This design was run with a modified .lib file in place of the original IHP SG13G2 PDK's. Gate delays, capacitances and power were changed (see the excerpt below), so these are not the results of the original IHP SG13G2. The PDK's .lef, .gds and wire RC files are unchanged.

$ cat config.mk
export PLATFORM = ihp-sg13g2
export DESIGN_NAME = sec_abort_sequencer
export DESIGN_NICKNAME = d
export VERILOG_FILES = /design/src/rtl/sec_abort_sequencer.sv
export SDC_FILE = /design/constraint.sdc
export NUM_CORES = 1
export LEC_CHECK = 0
export ABC_CLOCK_PERIOD_IN_PS = 5100
export BUFFER_PORTS_ARGS = -buffer_cell sg13g2_buf_2
export CAP_MARGIN = 10
export CORE_ASPECT_RATIO = 1.5
export CORE_MARGIN = 20
export CORE_UTILIZATION = 50
export DETAILED_ROUTE_END_ITERATION = 10
export LIB_FILES = /design/modified/sg13g2_stdcell_typ_1p20V_25C.lib
export PLACE_DENSITY_LB_ADDON = 0.2
export SYNTH_ARGS = -nofsm -noshare
export SYNTH_HDL_FRONTEND = slang
export SYNTH_SLANG_ARGS = --single-unit
$ cat constraint.sdc
create_clock -name clock -period 5.1 [get_ports clock]
set_input_delay 1.53 -clock clock [delete_from_list [all_inputs] [get_ports clock]]
set_output_delay 1.53 -clock clock [all_outputs]
set_load 0.01 [all_outputs]
$ cat src/rtl/sec_abort_sequencer.sv
// Abort sequencer between the security monitor and the ROB: queues tainted-branch
// alerts from two units and issues them one at a time, with a hold-off after each accept.
//
// state | meaning
// IDLE  | nothing presented; waits for a queued entry
// ISSUE | head entry presented to the ROB, waiting for ready
// HOLD  | rollback settling window after an accepted abort
module sec_abort_sequencer #(
  parameter int ROB_IDX_W      = 6,
  parameter int FIFO_DEPTH     = 4,
  parameter int HOLDOFF_CYCLES = 2,
  parameter int CNT_W          = 16
) (
  input  logic                 clock,
  input  logic                 reset,
  input  logic                 io_alert_valid_0,
  input  logic [ROB_IDX_W-1:0] io_alert_rob_idx_0,
  input  logic [ROB_IDX_W-1:0] io_alert_yrot_0,
  input  logic                 io_alert_valid_1,
  input  logic [ROB_IDX_W-1:0] io_alert_rob_idx_1,
  input  logic [ROB_IDX_W-1:0] io_alert_yrot_1,
  input  logic                 io_flush,
  output logic                 io_abort_valid,
  input  logic                 io_abort_ready,
  output logic [ROB_IDX_W-1:0] io_abort_rob_idx,
  output logic [ROB_IDX_W-1:0] io_abort_yrot,
  output logic                 io_busy,
  output logic                 io_overflow,
  output logic [CNT_W-1:0]     io_alert_count
);

  localparam int PTR_W  = $clog2(FIFO_DEPTH);
  localparam int OCC_W  = PTR_W + 1;
  localparam int HOLD_W = $clog2(HOLDOFF_CYCLES + 1);
  localparam logic [OCC_W-1:0] DEPTH_L = OCC_W'(FIFO_DEPTH);

  localparam logic [1:0] ST_IDLE  = 2'd0;
  localparam logic [1:0] ST_ISSUE = 2'd1;
  localparam logic [1:0] ST_HOLD  = 2'd2;

  logic [ROB_IDX_W-1:0] q_rob  [FIFO_DEPTH];
  logic [ROB_IDX_W-1:0] q_yrot [FIFO_DEPTH];

  logic [OCC_W-1:0]  wr_ptr, rd_ptr, occ, free;
  logic [OCC_W-1:0]  wr_ptr_nxt, rd_ptr_nxt, occ_nxt;
  logic [PTR_W-1:0]  wr_idx0, wr_idx1, rd_idx;
  logic [1:0]        state, state_nxt;
  logic [HOLD_W-1:0] hold_cnt, hold_nxt;
  logic [CNT_W-1:0]  alert_count, count_nxt;
  logic [CNT_W:0]    count_sum;
  logic [1:0]        n_enq;
  logic              overflow;
  logic              deq, req0, req1, en0, en1, drop;

  assign occ    = wr_ptr - rd_ptr;
  assign rd_idx = rd_ptr[PTR_W-1:0];
  assign deq    = (state == ST_ISSUE) && io_abort_ready;

  // A slot freed by this cycle's dequeue is usable by this cycle's alerts.
  assign free = DEPTH_L - occ + OCC_W'(deq);

  // Same ROB index on both units is a single abort; unit 0 carries it.
  assign req0 = io_alert_valid_0;
  assign req1 = io_alert_valid_1 &&
                !(io_alert_valid_0 && (io_alert_rob_idx_0 == io_alert_rob_idx_1));

  assign en0  = !io_flush && req0 && (free != '0);
  assign en1  = !io_flush && req1 && (free > OCC_W'(req0));
  assign drop = !io_flush && ((req0 && !en0) || (req1 && !en1));

  assign n_enq   = {1'b0, en0} + {1'b0, en1};
  assign wr_idx0 = wr_ptr[PTR_W-1:0];
  assign wr_idx1 = wr_idx0 + PTR_W'(en0);

  assign wr_ptr_nxt = wr_ptr + OCC_W'(n_enq);
  assign rd_ptr_nxt = rd_ptr + OCC_W'(deq);
  assign occ_nxt    = wr_ptr_nxt - rd_ptr_nxt;

  assign count_sum = {1'b0, alert_count} + (CNT_W+1)'(n_enq);
  assign count_nxt = count_sum[CNT_W] ? '1 : count_sum[CNT_W-1:0];

  always_comb begin
    state_nxt = state;
    hold_nxt  = hold_cnt;
    case (state)
      ST_IDLE: begin
        if (occ != '0) state_nxt = ST_ISSUE;
      end
      ST_ISSUE: begin
        if (deq) begin
          state_nxt = ST_HOLD;
          hold_nxt  = HOLD_W'(HOLDOFF_CYCLES);
        end
      end
      ST_HOLD: begin
        hold_nxt = hold_cnt - HOLD_W'(1);
        if (hold_cnt <= HOLD_W'(1)) begin
          state_nxt = (occ_nxt != '0) ? ST_ISSUE : ST_IDLE;
          hold_nxt  = '0;
        end
      end
      default: begin
        state_nxt = ST_IDLE;
        hold_nxt  = '0;
      end
    endcase
  end

  always_ff @(posedge clock) begin
    if (reset) begin
      wr_ptr      <= '0;
      rd_ptr      <= '0;
      state       <= ST_IDLE;
      hold_cnt    <= '0;
      overflow    <= 1'b0;
      alert_count <= '0;
    end else begin
      alert_count <= count_nxt;
      overflow    <= overflow | drop;
      if (io_flush) begin
        wr_ptr   <= '0;
        rd_ptr   <= '0;
        state    <= ST_IDLE;
        hold_cnt <= '0;
      end else begin
        wr_ptr   <= wr_ptr_nxt;
        rd_ptr   <= rd_ptr_nxt;
        state    <= state_nxt;
        hold_cnt <= hold_nxt;
      end
    end
  end

  // Storage needs no reset: the read side is gated by the valid state.
  always_ff @(posedge clock) begin
    if (en0) begin
      q_rob[wr_idx0]  <= io_alert_rob_idx_0;
      q_yrot[wr_idx0] <= io_alert_yrot_0;
    end
    if (en1) begin
      q_rob[wr_idx1]  <= io_alert_rob_idx_1;
      q_yrot[wr_idx1] <= io_alert_yrot_1;
    end
  end

  assign io_abort_valid   = (state == ST_ISSUE);
  assign io_abort_rob_idx = io_abort_valid ? q_rob[rd_idx]  : '0;
  assign io_abort_yrot    = io_abort_valid ? q_yrot[rd_idx] : '0;
  assign io_busy          = (occ != '0) || (state != ST_IDLE);
  assign io_overflow      = overflow;
  assign io_alert_count   = alert_count;

endmodule

$ cat ihp-sg13g2_excerpts/config.mk
# Some lines of ihp-sg13g2/config.mk
# The design's config.mk overrides what is set with ?=.
export DONT_USE_CELLS += \
sg13g2_lgcp_1 \
sg13g2_sighold \
sg13g2_slgcp_1 \
sg13g2_dfrbp_2
export MIN_ROUTING_LAYER    ?= Metal2
export MAX_ROUTING_LAYER    ?= Metal5
$ cat ihp-sg13g2_excerpts/tech.lef
# Some lines of ihp-sg13g2/lef/sg13g2_tech.lef
LAYER Metal2
  TYPE ROUTING ;
  DIRECTION VERTICAL ;
  PITCH 0.48 ;
  WIDTH 0.20 ;
END Metal2
LAYER Metal3
  TYPE ROUTING ;
  DIRECTION HORIZONTAL ;
  PITCH 0.42 ;
  WIDTH 0.20 ;
END Metal3
LAYER Metal4
  TYPE ROUTING ;
  DIRECTION VERTICAL ;
  PITCH 0.48 ;
  WIDTH 0.20 ;
END Metal4
LAYER Metal5
  TYPE ROUTING ;
  DIRECTION HORIZONTAL ;
  PITCH 0.42 ;
  WIDTH 0.20 ;
END Metal5
# Some lines of ihp-sg13g2/lef/sg13g2_stdcell.lef
SITE CoreSite
  CLASS CORE ;
  SIZE 0.48 BY 3.78 ;
END CoreSite
$ cat ihp-sg13g2_excerpts/setRC.tcl
# Some lines of ihp-sg13g2/setRC.tcl
# Resistance in kohm and capacitance in pF, per um of wire. Final timing uses extracted values instead.
set_layer_rc -layer Metal2 -resistance 2.53519E-03 -capacitance 1.69121E-04
set_layer_rc -layer Metal3 -resistance 1.54329E-03 -capacitance 1.82832E-04
set_layer_rc -layer Metal4 -resistance 6.31424E-04 -capacitance 1.66454E-04
set_layer_rc -layer Metal5 -resistance 6.84051E-04 -capacitance 8.57431E-05
set_wire_rc -signal -resistance 2.07259E-03 -capacitance 1.73072E-04
set_wire_rc -clock -resistance 2.48603E-03 -capacitance 1.44812E-04
$ cat ihp-sg13g2_excerpts/modified/cells.lib
/* modified .lib: these are not the original PDK's values */
/* An excerpt, not the whole library; the values are the modified ones that the flow read. Cells:
   for some kinds of gate, the type with the most instances after synthesis. It also covers part of
   the worst setup path after layout. Delay tables are given for some arcs of that path, cut to the
   rows and columns near its slews and loads. Where several tables fit an arc's edges, the slowest
   sets its delay; tables that set no delay on this path are left out. Further tables are examples,
   with their first few index points only. Other cells, attributes and tables are omitted. */
/* /design/modified/sg13g2_stdcell_typ_1p20V_25C.lib (modified) */
library (sg13g2_stdcell_typ_1p20V_25C) {
  delay_model : table_lookup;
  capacitive_load_unit (1,pf);
  leakage_power_unit : "1pW";
  time_unit : "1ns";
  voltage_unit : "1V";
  input_threshold_pct_fall : 50;
  input_threshold_pct_rise : 50;
  nom_voltage : 1.2;
  output_threshold_pct_fall : 50;
  output_threshold_pct_rise : 50;
  slew_lower_threshold_pct_fall : 20;
  slew_lower_threshold_pct_rise : 20;
  slew_upper_threshold_pct_fall : 80;
  slew_upper_threshold_pct_rise : 80;
  power_lut_template (POWER_7x7ds1) {
    variable_1 : input_transition_time;
    variable_2 : total_output_net_capacitance;
  }
  lu_table_template (TIMING_DELAY_7x7ds1) {
    variable_1 : input_net_transition;
    variable_2 : total_output_net_capacitance;
  }
  power_lut_template (passive_POWER_7x1ds1) {
    variable_1 : input_transition_time;
  }
  cell (sg13g2_a22oi_1) {
    area : 10.8486;
    cell_leakage_power : 204.132;
    pin (Y) {
      direction : "output";
      function : "!((A1*A2)+(B1*B2))";
      timing () {
        related_pin : "A1";
        timing_sense : negative_unate;
        timing_type : combinational;
        when : "(A2 * B1)";
        cell_rise (TIMING_DELAY_7x7ds1) {
          index_1 ("0.174, 0.3294, 0.6408");
          index_2 ("0.001, 0.0234, 0.039");
          values ( \
            "0.145016, 0.362471, 0.496791", \
            "0.175768, 0.434026, 0.576937", \
            "0.210407, 0.547424, 0.713795" \
          );
        }
      }
    }
    pin (A1) {
      direction : "input";
      capacitance : 0.0030105;
    }
    pin (A2) {
      direction : "input";
      capacitance : 0.00300282;
    }
    pin (B1) {
      direction : "input";
      capacitance : 0.00294673;
    }
    pin (B2) {
      direction : "input";
      capacitance : 0.00292493;
    }
  }
  cell (sg13g2_and2_1) {
    area : 9.072;
    cell_leakage_power : 299.99;
    pin (X) {
      direction : "output";
      function : "(A*B)";
      timing () {
        related_pin : "A";
        timing_sense : positive_unate;
        timing_type : combinational;
        cell_rise (TIMING_DELAY_7x7ds1) {
          index_1 ("0.0186, 0.0966, 0.174");
          index_2 ("0.001, 0.0234, 0.039");
          values ( \
            "0.0934795, 0.190466, 0.252087", \
            "0.138867, 0.237225, 0.29874", \
            "0.168652, 0.268175, 0.330008" \
          );
        }
      }
    }
    pin (A) {
      direction : "input";
      capacitance : 0.00241543;
    }
    pin (B) {
      direction : "input";
      capacitance : 0.00240931;
    }
  }
  cell (sg13g2_buf_1) {
    area : 7.2576;
    cell_leakage_power : 249.316;
    pin (X) {
      direction : "output";
      function : "A";
    }
    pin (A) {
      direction : "input";
      capacitance : 0.00258026;
    }
  }
  cell (sg13g2_buf_2) {
    area : 9.072;
    pin (X) {
      direction : "output";
      function : "A";
      timing () {
        related_pin : "A";
        timing_sense : positive_unate;
        timing_type : combinational;
        cell_rise (TIMING_DELAY_7x7ds1) {
          index_1 ("0.0186, 0.0966, 0.174");
          index_2 ("0.001, 0.0468");
          values ( \
            "0.0644785, 0.145132", \
            "0.107535, 0.189431", \
            "0.135393, 0.218993" \
          );
        }
      }
    }
    pin (A) {
      direction : "input";
      capacitance : 0.00298596;
    }
  }
  cell (sg13g2_dfrbpq_1) {
    area : 48.9888;
    cell_leakage_power : 924.034;
    pin (Q) {
      direction : "output";
      function : "IQ";
      timing () {
        related_pin : "CLK";
        timing_sense : non_unate;
        timing_type : rising_edge;
        cell_rise (TIMING_DELAY_7x7ds1) {
          index_1 ("0.0186, 0.0966");
          index_2 ("0.001, 0.0234");
          values ( \
            "0.140681, 0.1994", \
            "0.174495, 0.233732" \
          );
        }
      }
    }
    pin (CLK) {
      direction : "input";
      capacitance : 0.00335131;
      internal_power () {
        rise_power (passive_POWER_7x1ds1) {
          index_1 ("0.0186, 0.0966, 0.174");
          values ( \
            "0.0132562, 0.0127926, 0.0128243" \
          );
        }
      }
    }
    pin (D) {
      direction : "input";
      capacitance : 0.00171774;
    }
    pin (RESET_B) {
      direction : "input";
      capacitance : 0.00615486;
    }
    ff (IQ,IQN) {
      clear : "RESET_B'";
      clocked_on : "CLK";
      next_state : "D";
    }
  }
  cell (sg13g2_inv_1) {
    area : 5.4432;
    cell_leakage_power : 150.578;
    pin (Y) {
      direction : "output";
      function : "!(A)";
      timing () {
        related_pin : "A";
        timing_sense : negative_unate;
        timing_type : combinational;
        cell_fall (TIMING_DELAY_7x7ds1) {
          index_1 ("0.0966, 0.174, 0.3294");
          index_2 ("0.0234, 0.039, 0.0648");
          values ( \
            "0.130813, 0.172585, 0.237163", \
            "0.168603, 0.217751, 0.288442", \
            "0.225152, 0.288553, 0.374347" \
          );
        }
      }
    }
    pin (A) {
      direction : "input";
      capacitance : 0.00275275;
    }
  }
  cell (sg13g2_mux2_1) {
    area : 18.144;
    cell_leakage_power : 389.216;
    pin (X) {
      direction : "output";
      function : "(!S*A0)+(S*A1)";
      timing () {
        related_pin : "S";
        timing_sense : negative_unate;
        timing_type : combinational;
        when : "(A0 * !A1)";
        cell_rise (TIMING_DELAY_7x7ds1) {
          index_1 ("0.0966, 0.174, 0.3294");
          index_2 ("0.001, 0.0234");
          values ( \
            "0.128022, 0.18766", \
            "0.145833, 0.205448", \
            "0.171112, 0.230783" \
          );
        }
      }
      internal_power () {
        related_pin : "S";
        rise_power (POWER_7x7ds1) {
          index_1 ("0.0186, 0.0966, 0.174");
          index_2 ("0.001, 0.0234");
          values ( \
            "0.0107106, 0.0111597", \
            "0.0106028, 0.0110291", \
            "0.010566, 0.0109088" \
          );
        }
      }
    }
    pin (A0) {
      direction : "input";
      capacitance : 0.00264152;
    }
    pin (A1) {
      direction : "input";
      capacitance : 0.00274038;
    }
    pin (S) {
      direction : "input";
      capacitance : 0.00479779;
    }
  }
  cell (sg13g2_nand2_1) {
    area : 7.2576;
    cell_leakage_power : 177.928;
    pin (Y) {
      direction : "output";
      function : "!(A*B)";
      internal_power () {
        related_pin : "B";
        rise_power (POWER_7x7ds1) {
          index_1 ("0.0186, 0.0966");
          index_2 ("0.001, 0.0234");
          values ( \
            "0.00314577, 0.0033837", \
            "0.00289975, 0.00316417" \
          );
        }
      }
    }
    pin (A) {
      direction : "input";
      capacitance : 0.00291479;
    }
    pin (B) {
      direction : "input";
      capacitance : 0.0030079;
    }
  }
  cell (sg13g2_nand3_1) {
    area : 9.072;
    pin (Y) {
      direction : "output";
      function : "!(A*B*C)";
      timing () {
        related_pin : "C";
        timing_sense : negative_unate;
        timing_type : combinational;
        cell_fall (TIMING_DELAY_7x7ds1) {
          index_1 ("0.0966, 0.174, 0.3294");
          index_2 ("0.001, 0.0234, 0.039");
          values ( \
            "0.114392, 0.308793, 0.437724", \
            "0.137847, 0.345253, 0.475882", \
            "0.170084, 0.407692, 0.545847" \
          );
        }
      }
    }
    pin (A) {
      direction : "input";
      capacitance : 0.00290857;
    }
    pin (B) {
      direction : "input";
      capacitance : 0.00303958;
    }
    pin (C) {
      direction : "input";
      capacitance : 0.00300896;
    }
  }
  cell (sg13g2_nor2_1) {
    area : 7.2576;
    cell_leakage_power : 131.848;
    pin (Y) {
      direction : "output";
      function : "!(A+B)";
      timing () {
        related_pin : "A";
        timing_sense : negative_unate;
        timing_type : combinational;
        cell_rise (TIMING_DELAY_7x7ds1) {
          index_1 ("0.0186, 0.0966");
          index_2 ("0.001, 0.0234, 0.039");
          values ( \
            "0.0625024, 0.257646, 0.391417", \
            "0.0977598, 0.30402, 0.43824" \
          );
        }
      }
    }
    pin (A) {
      direction : "input";
      capacitance : 0.00249336;
    }
    pin (B) {
      direction : "input";
      capacitance : 0.00239363;
    }
  }
  cell (sg13g2_o21ai_1) {
    area : 9.072;
    cell_leakage_power : 291.272;
    pin (Y) {
      direction : "output";
      function : "!((A1+A2)*B1)";
      timing () {
        related_pin : "A1";
        timing_sense : negative_unate;
        timing_type : combinational;
        cell_rise (TIMING_DELAY_7x7ds1) {
          index_1 ("0.0186, 0.0966, 0.174");
          index_2 ("0.001, 0.0234");
          values ( \
            "0.0895676, 0.29966", \
            "0.127767, 0.343083", \
            "0.152605, 0.380245" \
          );
        }
      }
    }
    pin (A1) {
      direction : "input";
      capacitance : 0.003911;
    }
    pin (A2) {
      direction : "input";
      capacitance : 0.0038751;
    }
    pin (B1) {
      direction : "input";
      capacitance : 0.00372317;
    }
  }
  cell (sg13g2_or2_1) {
    area : 9.072;
    cell_leakage_power : 340.089;
    pin (X) {
      direction : "output";
      function : "(A+B)";
      timing () {
        related_pin : "A";
        timing_sense : positive_unate;
        timing_type : combinational;
        cell_rise (TIMING_DELAY_7x7ds1) {
          index_1 ("0.0186, 0.0966, 0.174");
          index_2 ("0.001, 0.0234, 0.039");
          values ( \
            "0.076095, 0.16516, 0.223795", \
            "0.126266, 0.216038, 0.274744", \
            "0.158621, 0.249566, 0.308217" \
          );
        }
      }
    }
    pin (A) {
      direction : "input";
      capacitance : 0.00293781;
    }
    pin (B) {
      direction : "input";
      capacitance : 0.00273357;
    }
  }
  cell (sg13g2_tiehi) {
    area : 7.2576;
    cell_leakage_power : 103.938;
    pin (L_HI) {
      direction : "output";
      function : "1";
    }
  }
  cell (sg13g2_xnor2_1) {
    area : 14.5152;
    cell_leakage_power : 278.517;
    pin (Y) {
      direction : "output";
      function : "!(A^B)";
      timing () {
        related_pin : "A";
        timing_sense : non_unate;
        timing_type : combinational;
        cell_rise (TIMING_DELAY_7x7ds1) {
          index_1 ("0.0186, 0.0966, 0.174");
          index_2 ("0.001, 0.0234, 0.039");
          values ( \
            "0.0576599, 0.1976, 0.292928", \
            "0.0868541, 0.231698, 0.327412", \
            "0.10499, 0.261149, 0.35769" \
          );
        }
      }
    }
    pin (A) {
      direction : "input";
      capacitance : 0.00489096;
    }
    pin (B) {
      direction : "input";
      capacitance : 0.00442683;
    }
  }
}
The following results are with the modified .lib, not the original.
* Yosys cells after proc, flatten, opt, wreduce, memory -nomap -nowiden
Memories as Yosys holds them, arrays and structs flattened. A register that Yosys moved wholly into a read port is not among the register bits. Cells that the tools add are included.
Word-level totals: register bits 27, output and inout bits 31, input bits 30, word-level logic and storage cells 68, RAM bits 48, memories 2
Memory list:
- q_rob | words 4, width 6, rd ports 1, clocked after memory_dff 1, write ports 2, line 41 | logic [ROB_IDX_W-1:0] q_rob [FIFO_DEPTH];
- q_yrot | words 4, width 6, rd ports 1, clocked after memory_dff 1, write ports 2, line 42 | logic [ROB_IDX_W-1:0] q_yrot [FIFO_DEPTH];
Cells by class: add/sub/neg operators 10, mux-type cells 16, reduce and logical (&&, ||, !) cells 24, bitwise logic cells 2, eq/ne operators 6, order comparisons 2
Operator list (count):
- 16-bit by 2-bit adder with 17-bit output | 1
- 16-bit two-way mux | 1
- 2-bit two-way mux | 6
- 6-bit two-way mux | 2
- 2-bit one-hot mux with 3 select lines | 2
- 1-bit logical AND | 10
- 3-bit nonzero test | 3
- 3-bit by 1-bit adder with 3-bit output | 2
- 6-bit == test | 1
- 3-bit subtractor | 2
- 1-bit two-way mux | 5
- 1-bit zero test | 4
- 2-bit inequality test, second input constant | 2
- 3-bit by 2-bit adder with 3-bit output | 1
- 3-bit by 1-bit > comparator with 1-bit output | 1
- 3-bit AND reduction | 1
- 3-bit subtractor, first input constant | 1
- 1-bit by 1-bit adder with 2-bit output | 1
- 2-bit by 1-bit adder with 2-bit output | 1
- 2-bit by 1-bit == test with 1-bit output, second input constant | 1
- 2-bit == test, second input constant | 1
- 2-bit by 1-bit <= comparator with 1-bit output, second input constant | 1
- 2-bit zero test | 1
- 1-bit logical OR | 2
- 7 further kinds | 7

* Longest topological paths before layout
word-level depth 13, gate-level depth with buffers 14, mapped depth without buffers 9

* Least setup slack after synthesis
No wires, ideal clock.
path type input to register, start point input io_abort_ready, end point register alert_count[0] (netlist: io_alert_count[0]), path buffers 3, stages 11, library setup time 0.125 ns, data required time 4.975 ns, setup slack 1.692 ns, arrival 3.283 ns, cell sequence nand3b_1 buf_4 nor2_2 a21oi_2 a21o_2 nand3_1 buf_4 a21oi_2 or4_2 buf_8 a21oi_2
Between the ends: cells in the longest elaborated chain, start to end 7, elaborated cells on any way between the ends 9, classes of those cells add/sub: 3; order compare: 1; mux: 1; reduce/logical: 4
RTL lines:
- start: declaration | line 24 | input logic io_abort_ready,
- 1-bit logical AND * | line 57 | assign deq = (state == ST_ISSUE) && io_abort_ready;
- 3-bit by 1-bit adder with 3-bit output * | line 60 | assign free = DEPTH_L - occ + OCC_W'(deq);
- 3-bit by 1-bit > comparator with 1-bit output / 3-bit nonzero test (equally long branches) | line 68, 67
- 1-bit logical AND (on tied branches) | line 68, 67
- 1-bit by 1-bit adder with 2-bit output * | line 71 | assign n_enq = {1'b0, en0} + {1'b0, en1};
- 16-bit by 2-bit adder with 17-bit output * | line 79 | assign count_sum = {1'b0, alert_count} + (CNT_W+1)'(n_enq);
- 16-bit two-way mux * | line 80 | assign count_nxt = count_sum[CNT_W] ? '1 : count_sum[CNT_W-1:0];
- end signal: assignment | line 118 | alert_count <= count_nxt;
- end: declaration | line 49 | logic [CNT_W-1:0] alert_count, count_nxt;
Every way passes the cells marked *; elsewhere a longest branch is shown, timed or not. A chain may end at the register's enable or synchronous reset.

* Cells and area after synthesis, for the excerpt's cell types
Instances and area:
- dfrbpq_1 | count 75, area of all instances 3674.2 µm²
- nand2_1 | count 59, area of all instances 428.2 µm²
- a22oi_1 | count 38, area of all instances 412.2 µm²
- mux2_1 | count 29, area of all instances 526.2 µm²
- xnor2_1 | count 25, area of all instances 362.9 µm²
- inv_1 | count 23, area of all instances 125.2 µm²
- and2_1 | count 20, area of all instances 181.4 µm²
- o21ai_1 | count 17, area of all instances 154.2 µm²
- buf_1 | count 17, area of all instances 123.4 µm²
- nor2_1 | count 14, area of all instances 101.6 µm²
- nand3_1 | count 9, area of all instances 81.6 µm²
- buf_2 | count 6, area of all instances 54.4 µm²
- or2_1 | count 4, area of all instances 36.3 µm²
- tiehi | count 1, area of all instances 7.3 µm²
- other types (22) | count 108, area of all instances 1620.3 µm²
- total | count 445, area of all instances 7889.4 µm²

* Worst setup path after layout, arc by arc
Extracted parasitics: loads include the wires, and delays are computed at the effective capacitance, not at the whole load.
Start of the path: path type input to register, input arrival 1.5300 ns
Arc by arc:
- buf_2 | arc A -> X, edge in and out rise -> rise, wire delay to the input 0.0000 ns, slew at the input 0.0001 ns, load capacitance 0.0172 pF, cell delay 0.0826 ns
- nand3b_1 | arc B -> Y, edge in and out rise -> fall, wire delay to the input 0.0002 ns, slew at the input 0.0512 ns, load capacitance 0.0103 pF, cell delay 0.1720 ns
- buf_1 | arc A -> X, edge in and out fall -> fall, wire delay to the input 0.0001 ns, slew at the input 0.1587 ns, load capacitance 0.0325 pF, cell delay 0.2063 ns
- mux2_1 | arc S -> X, edge in and out fall -> rise, wire delay to the input 0.0004 ns, slew at the input 0.1231 ns, load capacitance 0.0045 pF, cell delay 0.1435 ns
- nand4_1 | arc B -> Y, edge in and out rise -> fall, wire delay to the input 0.0000 ns, slew at the input 0.0344 ns, load capacitance 0.0208 pF, cell delay 0.3242 ns
- nand2_2 | arc A -> Y, edge in and out fall -> rise, wire delay to the input 0.0002 ns, slew at the input 0.3588 ns, load capacitance 0.0308 pF, cell delay 0.2283 ns
- nand3_1 | arc C -> Y, edge in and out rise -> fall, wire delay to the input 0.0006 ns, slew at the input 0.1947 ns, load capacitance 0.0237 pF, cell delay 0.3561 ns
- a22oi_1 | arc A1 -> Y, edge in and out fall -> rise, wire delay to the input 0.0004 ns, slew at the input 0.3022 ns, load capacitance 0.0212 pF, cell delay 0.3966 ns
- inv_1 | arc A -> Y, edge in and out rise -> fall, wire delay to the input 0.0001 ns, slew at the input 0.3280 ns, load capacitance 0.0391 pF, cell delay 0.2881 ns
- buf_1 | arc A -> X, edge in and out fall -> fall, wire delay to the input 0.0007 ns, slew at the input 0.2053 ns, load capacitance 0.0731 pF, cell delay 0.3217 ns
- mux2_1 | arc S -> X, edge in and out fall -> rise, wire delay to the input 0.0014 ns, slew at the input 0.2644 ns, load capacitance 0.0062 pF, cell delay 0.1745 ns
End of the path: arrival 4.2281 ns, data required time 5.3618 ns, setup slack 1.1337 ns

The following results are with the modified .lib, not the original.
==> key figures <==
Detailed routing
  – First-pass DRT Iterations: 4
  – Final ANT Viol Nets: 0
  – WL per Instance: 26.2 microns
  – Vias: 3539
  – Number of DRC markers in iteration 0: 216
  – Via density per instance: 5.94
  – DR DRC count: 0
  – Routed WL: 15.6 mm

Logic synthesis
  – Dominant cell type by area after synthesis: dfrbpq_1
  – Seq cells post-synth: 75
  – Post-synthesis sequential area ratio: 46.6%
  – Cell count after synthesis: 445
  – Yosys top cell area share: 46.6%
  – Synth Cell Area: 7890 sq um
  – YS warnings: 1
  – Top cells by area, synth: dfrbpq_1, mux2_1, mux4_1, nand2_1, a22oi_1
  – Most used DFF post-synth: dfrbpq_1
  – Cell variety after synth: 36
  – Mean Syn Cell Area: 17.7 sq um

Power
  – Final Power: 2.20 mW
  – Power Density: 229 nW/um^2
  – Leak: 735 nW
  – Register share of total power: 52.6%
  – Combinational fraction of design power: 8.3%
  – P_sw: 0.342 mW
  – Peak supply drop: 2.81 mV
  – Internal Dissipation: 1.86 mW
  – Sw Share: 15.5%
  – Power share of the clock group: 39.1%

Timing
  – Total negative slack: 0 ns
  – Worst Tran Pin Value: 0.603 ns
  – Final setup fails: 0
  – Period utilisation layout: 77.8%
  – Fmax: 252 MHz
  – Number of max-fanout violations in the final report: 1
  – Max-slew violations: 0
  – RSZ-0062 raised after global routing: no
  – Slew headroom: 76.0%
  – Clock Skew: 0.00497 ns
  – Final hold vios: 0
  – Min cycle time layout: 3.97 ns

Global routing
  – Metal4 usage: 0.441%
  – Largest net degree at the start of global routing: 17
  – Vias in the first global route: 3633
  – Gr busiest metal: Metal2
  – Gr usage total: 8.09%
  – Gr ovfl total: 0
  – Metal2 Use GR: 21.7%
  – First-pass GRT wire length: 24.4 mm
  – Initial antenna violation count: 0
  – Metal3 usage: 11.5%

Clock network
  – CTS tree: built
  – Clock Latency Late Sink: 0.37 ns
  – H-tree lvl count: 4
  – Clock transition at path regs: 0.03 ns
  – Post_cts resized: 0
  – Clock buffer depth: 2
  – Postcts setup bufs: 0
  – Root buffer cell: buf_8
  – Clk sinks: 75
  – CTS Buf Count: 17
  – Hold buffers post-CTS: 0

Cells and area
  – Share of post-route cells with drive strength above 1: 18.6%
  – Layout fillers: 754
  – FF/Latch Area: 3670 sq um
  – Nets@finish: 623
  – Area Growth Syn to Fin: 22.2%
  – Area of the multi-input gates: 3780 sq um
  – Antenna fix cells: 0

Setup path
  – Worst endpoint required time: 5.36 ns
  – Worst Reg-to-Reg Cells: 10
  – CP max-delay cell: a22oi_1
  – Max stage delay on crit path: 0.40 ns
  – Critical path arrival: 4.23 ns
  – R2r startpoint: state[0]$_SDFFE_PP0P_
  – Setup Crit Path Kind: input port to flop
  – Reg-to-reg endpoint: q_yrot[2][2]$_DFFE_PP_
  – Crit end category: flop
  – Crit start category: input port
  – Worst path cell trace: buf_2 > nand3b_1 > buf_1 > mux2_1 > nand4_1 > nand2_2 > nand3_1 > a22oi_1 > inv_1 > buf_1 > mux2_1
  – Internal reg-to-reg setup slack: 2.08 ns
  – Critical Path Fanout Max: 8

Worst hold path
  – Hold Path End: q_yrot[3][4]$_DFFE_PP_
  – Worst hold path class: flop to flop
  – Hold wc startpoint: q_yrot[3][4]$_DFFE_PP_
  – Cell depth of the worst hold path: 1

Floorplanning
  – Die X-Extent: 143 microns
  – Die Height: 194 microns
  – DIE AREA: 27600 sq um
  – IO Count: 61
  – Tapcells: 0
  – Core area: 15100 sq um
  – Initial Utilization: 52.4%
  – Number of placement rows: 39

Placement
  – Detailed placement HPWL: 12.1 mm
  – # port buffers: 60
  – Global placement routability congestion: 0.514

Status
  – Violated checks: fanout limit
  – Outcome: finished with violations

Run
  – # Max-Cap Violations: 0
==> flip-flops by register name (all words and copies together), names as in the netlist <==
signal          cells
io_overflow         1
wr_ptr              3
rd_ptr              3
q_yrot             24
state               2
q_rob              24
hold_cnt            2
io_alert_count     16
==> placed cells by master (no fill, tap or decap), drive strengths merged, types with 2 or more instances in the layout <==
cell type and count:
mux2 29, a22oi 38, xnor2 25, nand3b 2
and4 3, nor4 3, o21ai 17, nand2 62
nand4 4, xor2 4, nor3 17, a21oi 30
tiehi 75, and3 3, a21o 3, nand3 9
inv 23, nor2b 6, or2 4, dfrbpq 75
nor2 19, nand2b 4, buf 107, and2 20
mux4 12
==> power groups by stage <==
stage | clock network [mW] | logic, mW | registers, mW
2_1_floorplan | 0 | 0.136 | 1.15
3_3_place_gp | 0 | 0.174 | 1.17
3_5_place_dp | 0 | 0.179 | 1.17
4_1_cts | 0.871 | 0.181 | 1.16
5_1_grt | 0.897 | 0.200 | 1.17
6_report | 0.862 | 0.182 | 1.16
==> layer usage <==
metal	routed length (microns)	share of wire [%]
Metal5	4	0.026
Metal4	820	5.2
Metal3	6240	40
Metal2	8570	55
==> cell usage after synthesis (5+ instances only) <==
cell	instances
nand2_1	59
buf_1	17
nor2_2	5
a21oi_2	13
xnor2_1	25
nor2b_1	6
nor3_1	12
a21oi_1	17
a22oi_1	38
nor2_1	14
mux4_1	12
o21ai_1	17
nor3_2	5
nand3_1	9
buf_2	6
dfrbpq_1	75
inv_1	23
and2_1	20
mux2_1	29
==> worst max-delay path by stage <==
| stage | cells after the start | from | to |
|---|---|---|---|
| after detailed placement | 11 | io_abort_ready | q_yrot[3][2]$_DFFE_PP_ |
| after global placement | 11 | io_abort_ready | q_yrot[3][2]$_DFFE_PP_ |
| final | 11 | io_abort_ready | q_rob[3][5]$_DFFE_PP_ |
| after global routing | 11 | io_abort_ready | q_yrot[3][2]$_DFFE_PP_ |
| after CTS | 11 | io_abort_ready | q_yrot[3][2]$_DFFE_PP_ |
| after floorplan | 11 | io_abort_ready | io_alert_count[0]$_SDFF_PP0_ |
==> area by class of cell <==
| type | instances | area share (%) |
|---|---|---|
| multi-input cells | 316 | 39.2 |
| flip-flops and latches | 75 | 38.1 |
| clock buffers | 22 | 8.24 |
| repair buffers | 85 | 7.53 |
| tie cells | 75 | 5.65 |
| inverters | 23 | 1.30 |
==> stage by stage <==
stage	hold WS [ns]	cells	util (%)	instance area (sq um)	setup WS, ns
global route	0.289	596	64.0	9640	0.899
CTS	0.284	596	64.0	9640	1.14
floorplan	0.263	519	-	8430	1.69
finish	0.282	596	64.0	9640	1.13
global placement	0.274	574	58.7	8850	0.855
detailed placement	0.275	574	58.7	8850	0.759
==> worst max-delay path, delay by kind of cell <==
family	cells	cell delay [ns]
AND/OR/NAND/NOR	4	1.08
buffers and inverters	4	0.90
AO/OA/AOI/OAI	1	0.40
multiplexers	2	0.31
==> kinds of logic after synthesis <==
logic type,share of synthesized area (%)
AO/OA/AOI/OAI,12.2
XOR/XNOR,5.34
buffers and inverters,5.47
flip-flops,46.6
multiplexers,12.5
other,0.0920
AND/OR/NAND/NOR,17.8
Note: power is estimated with default switching activity, not from simulation.
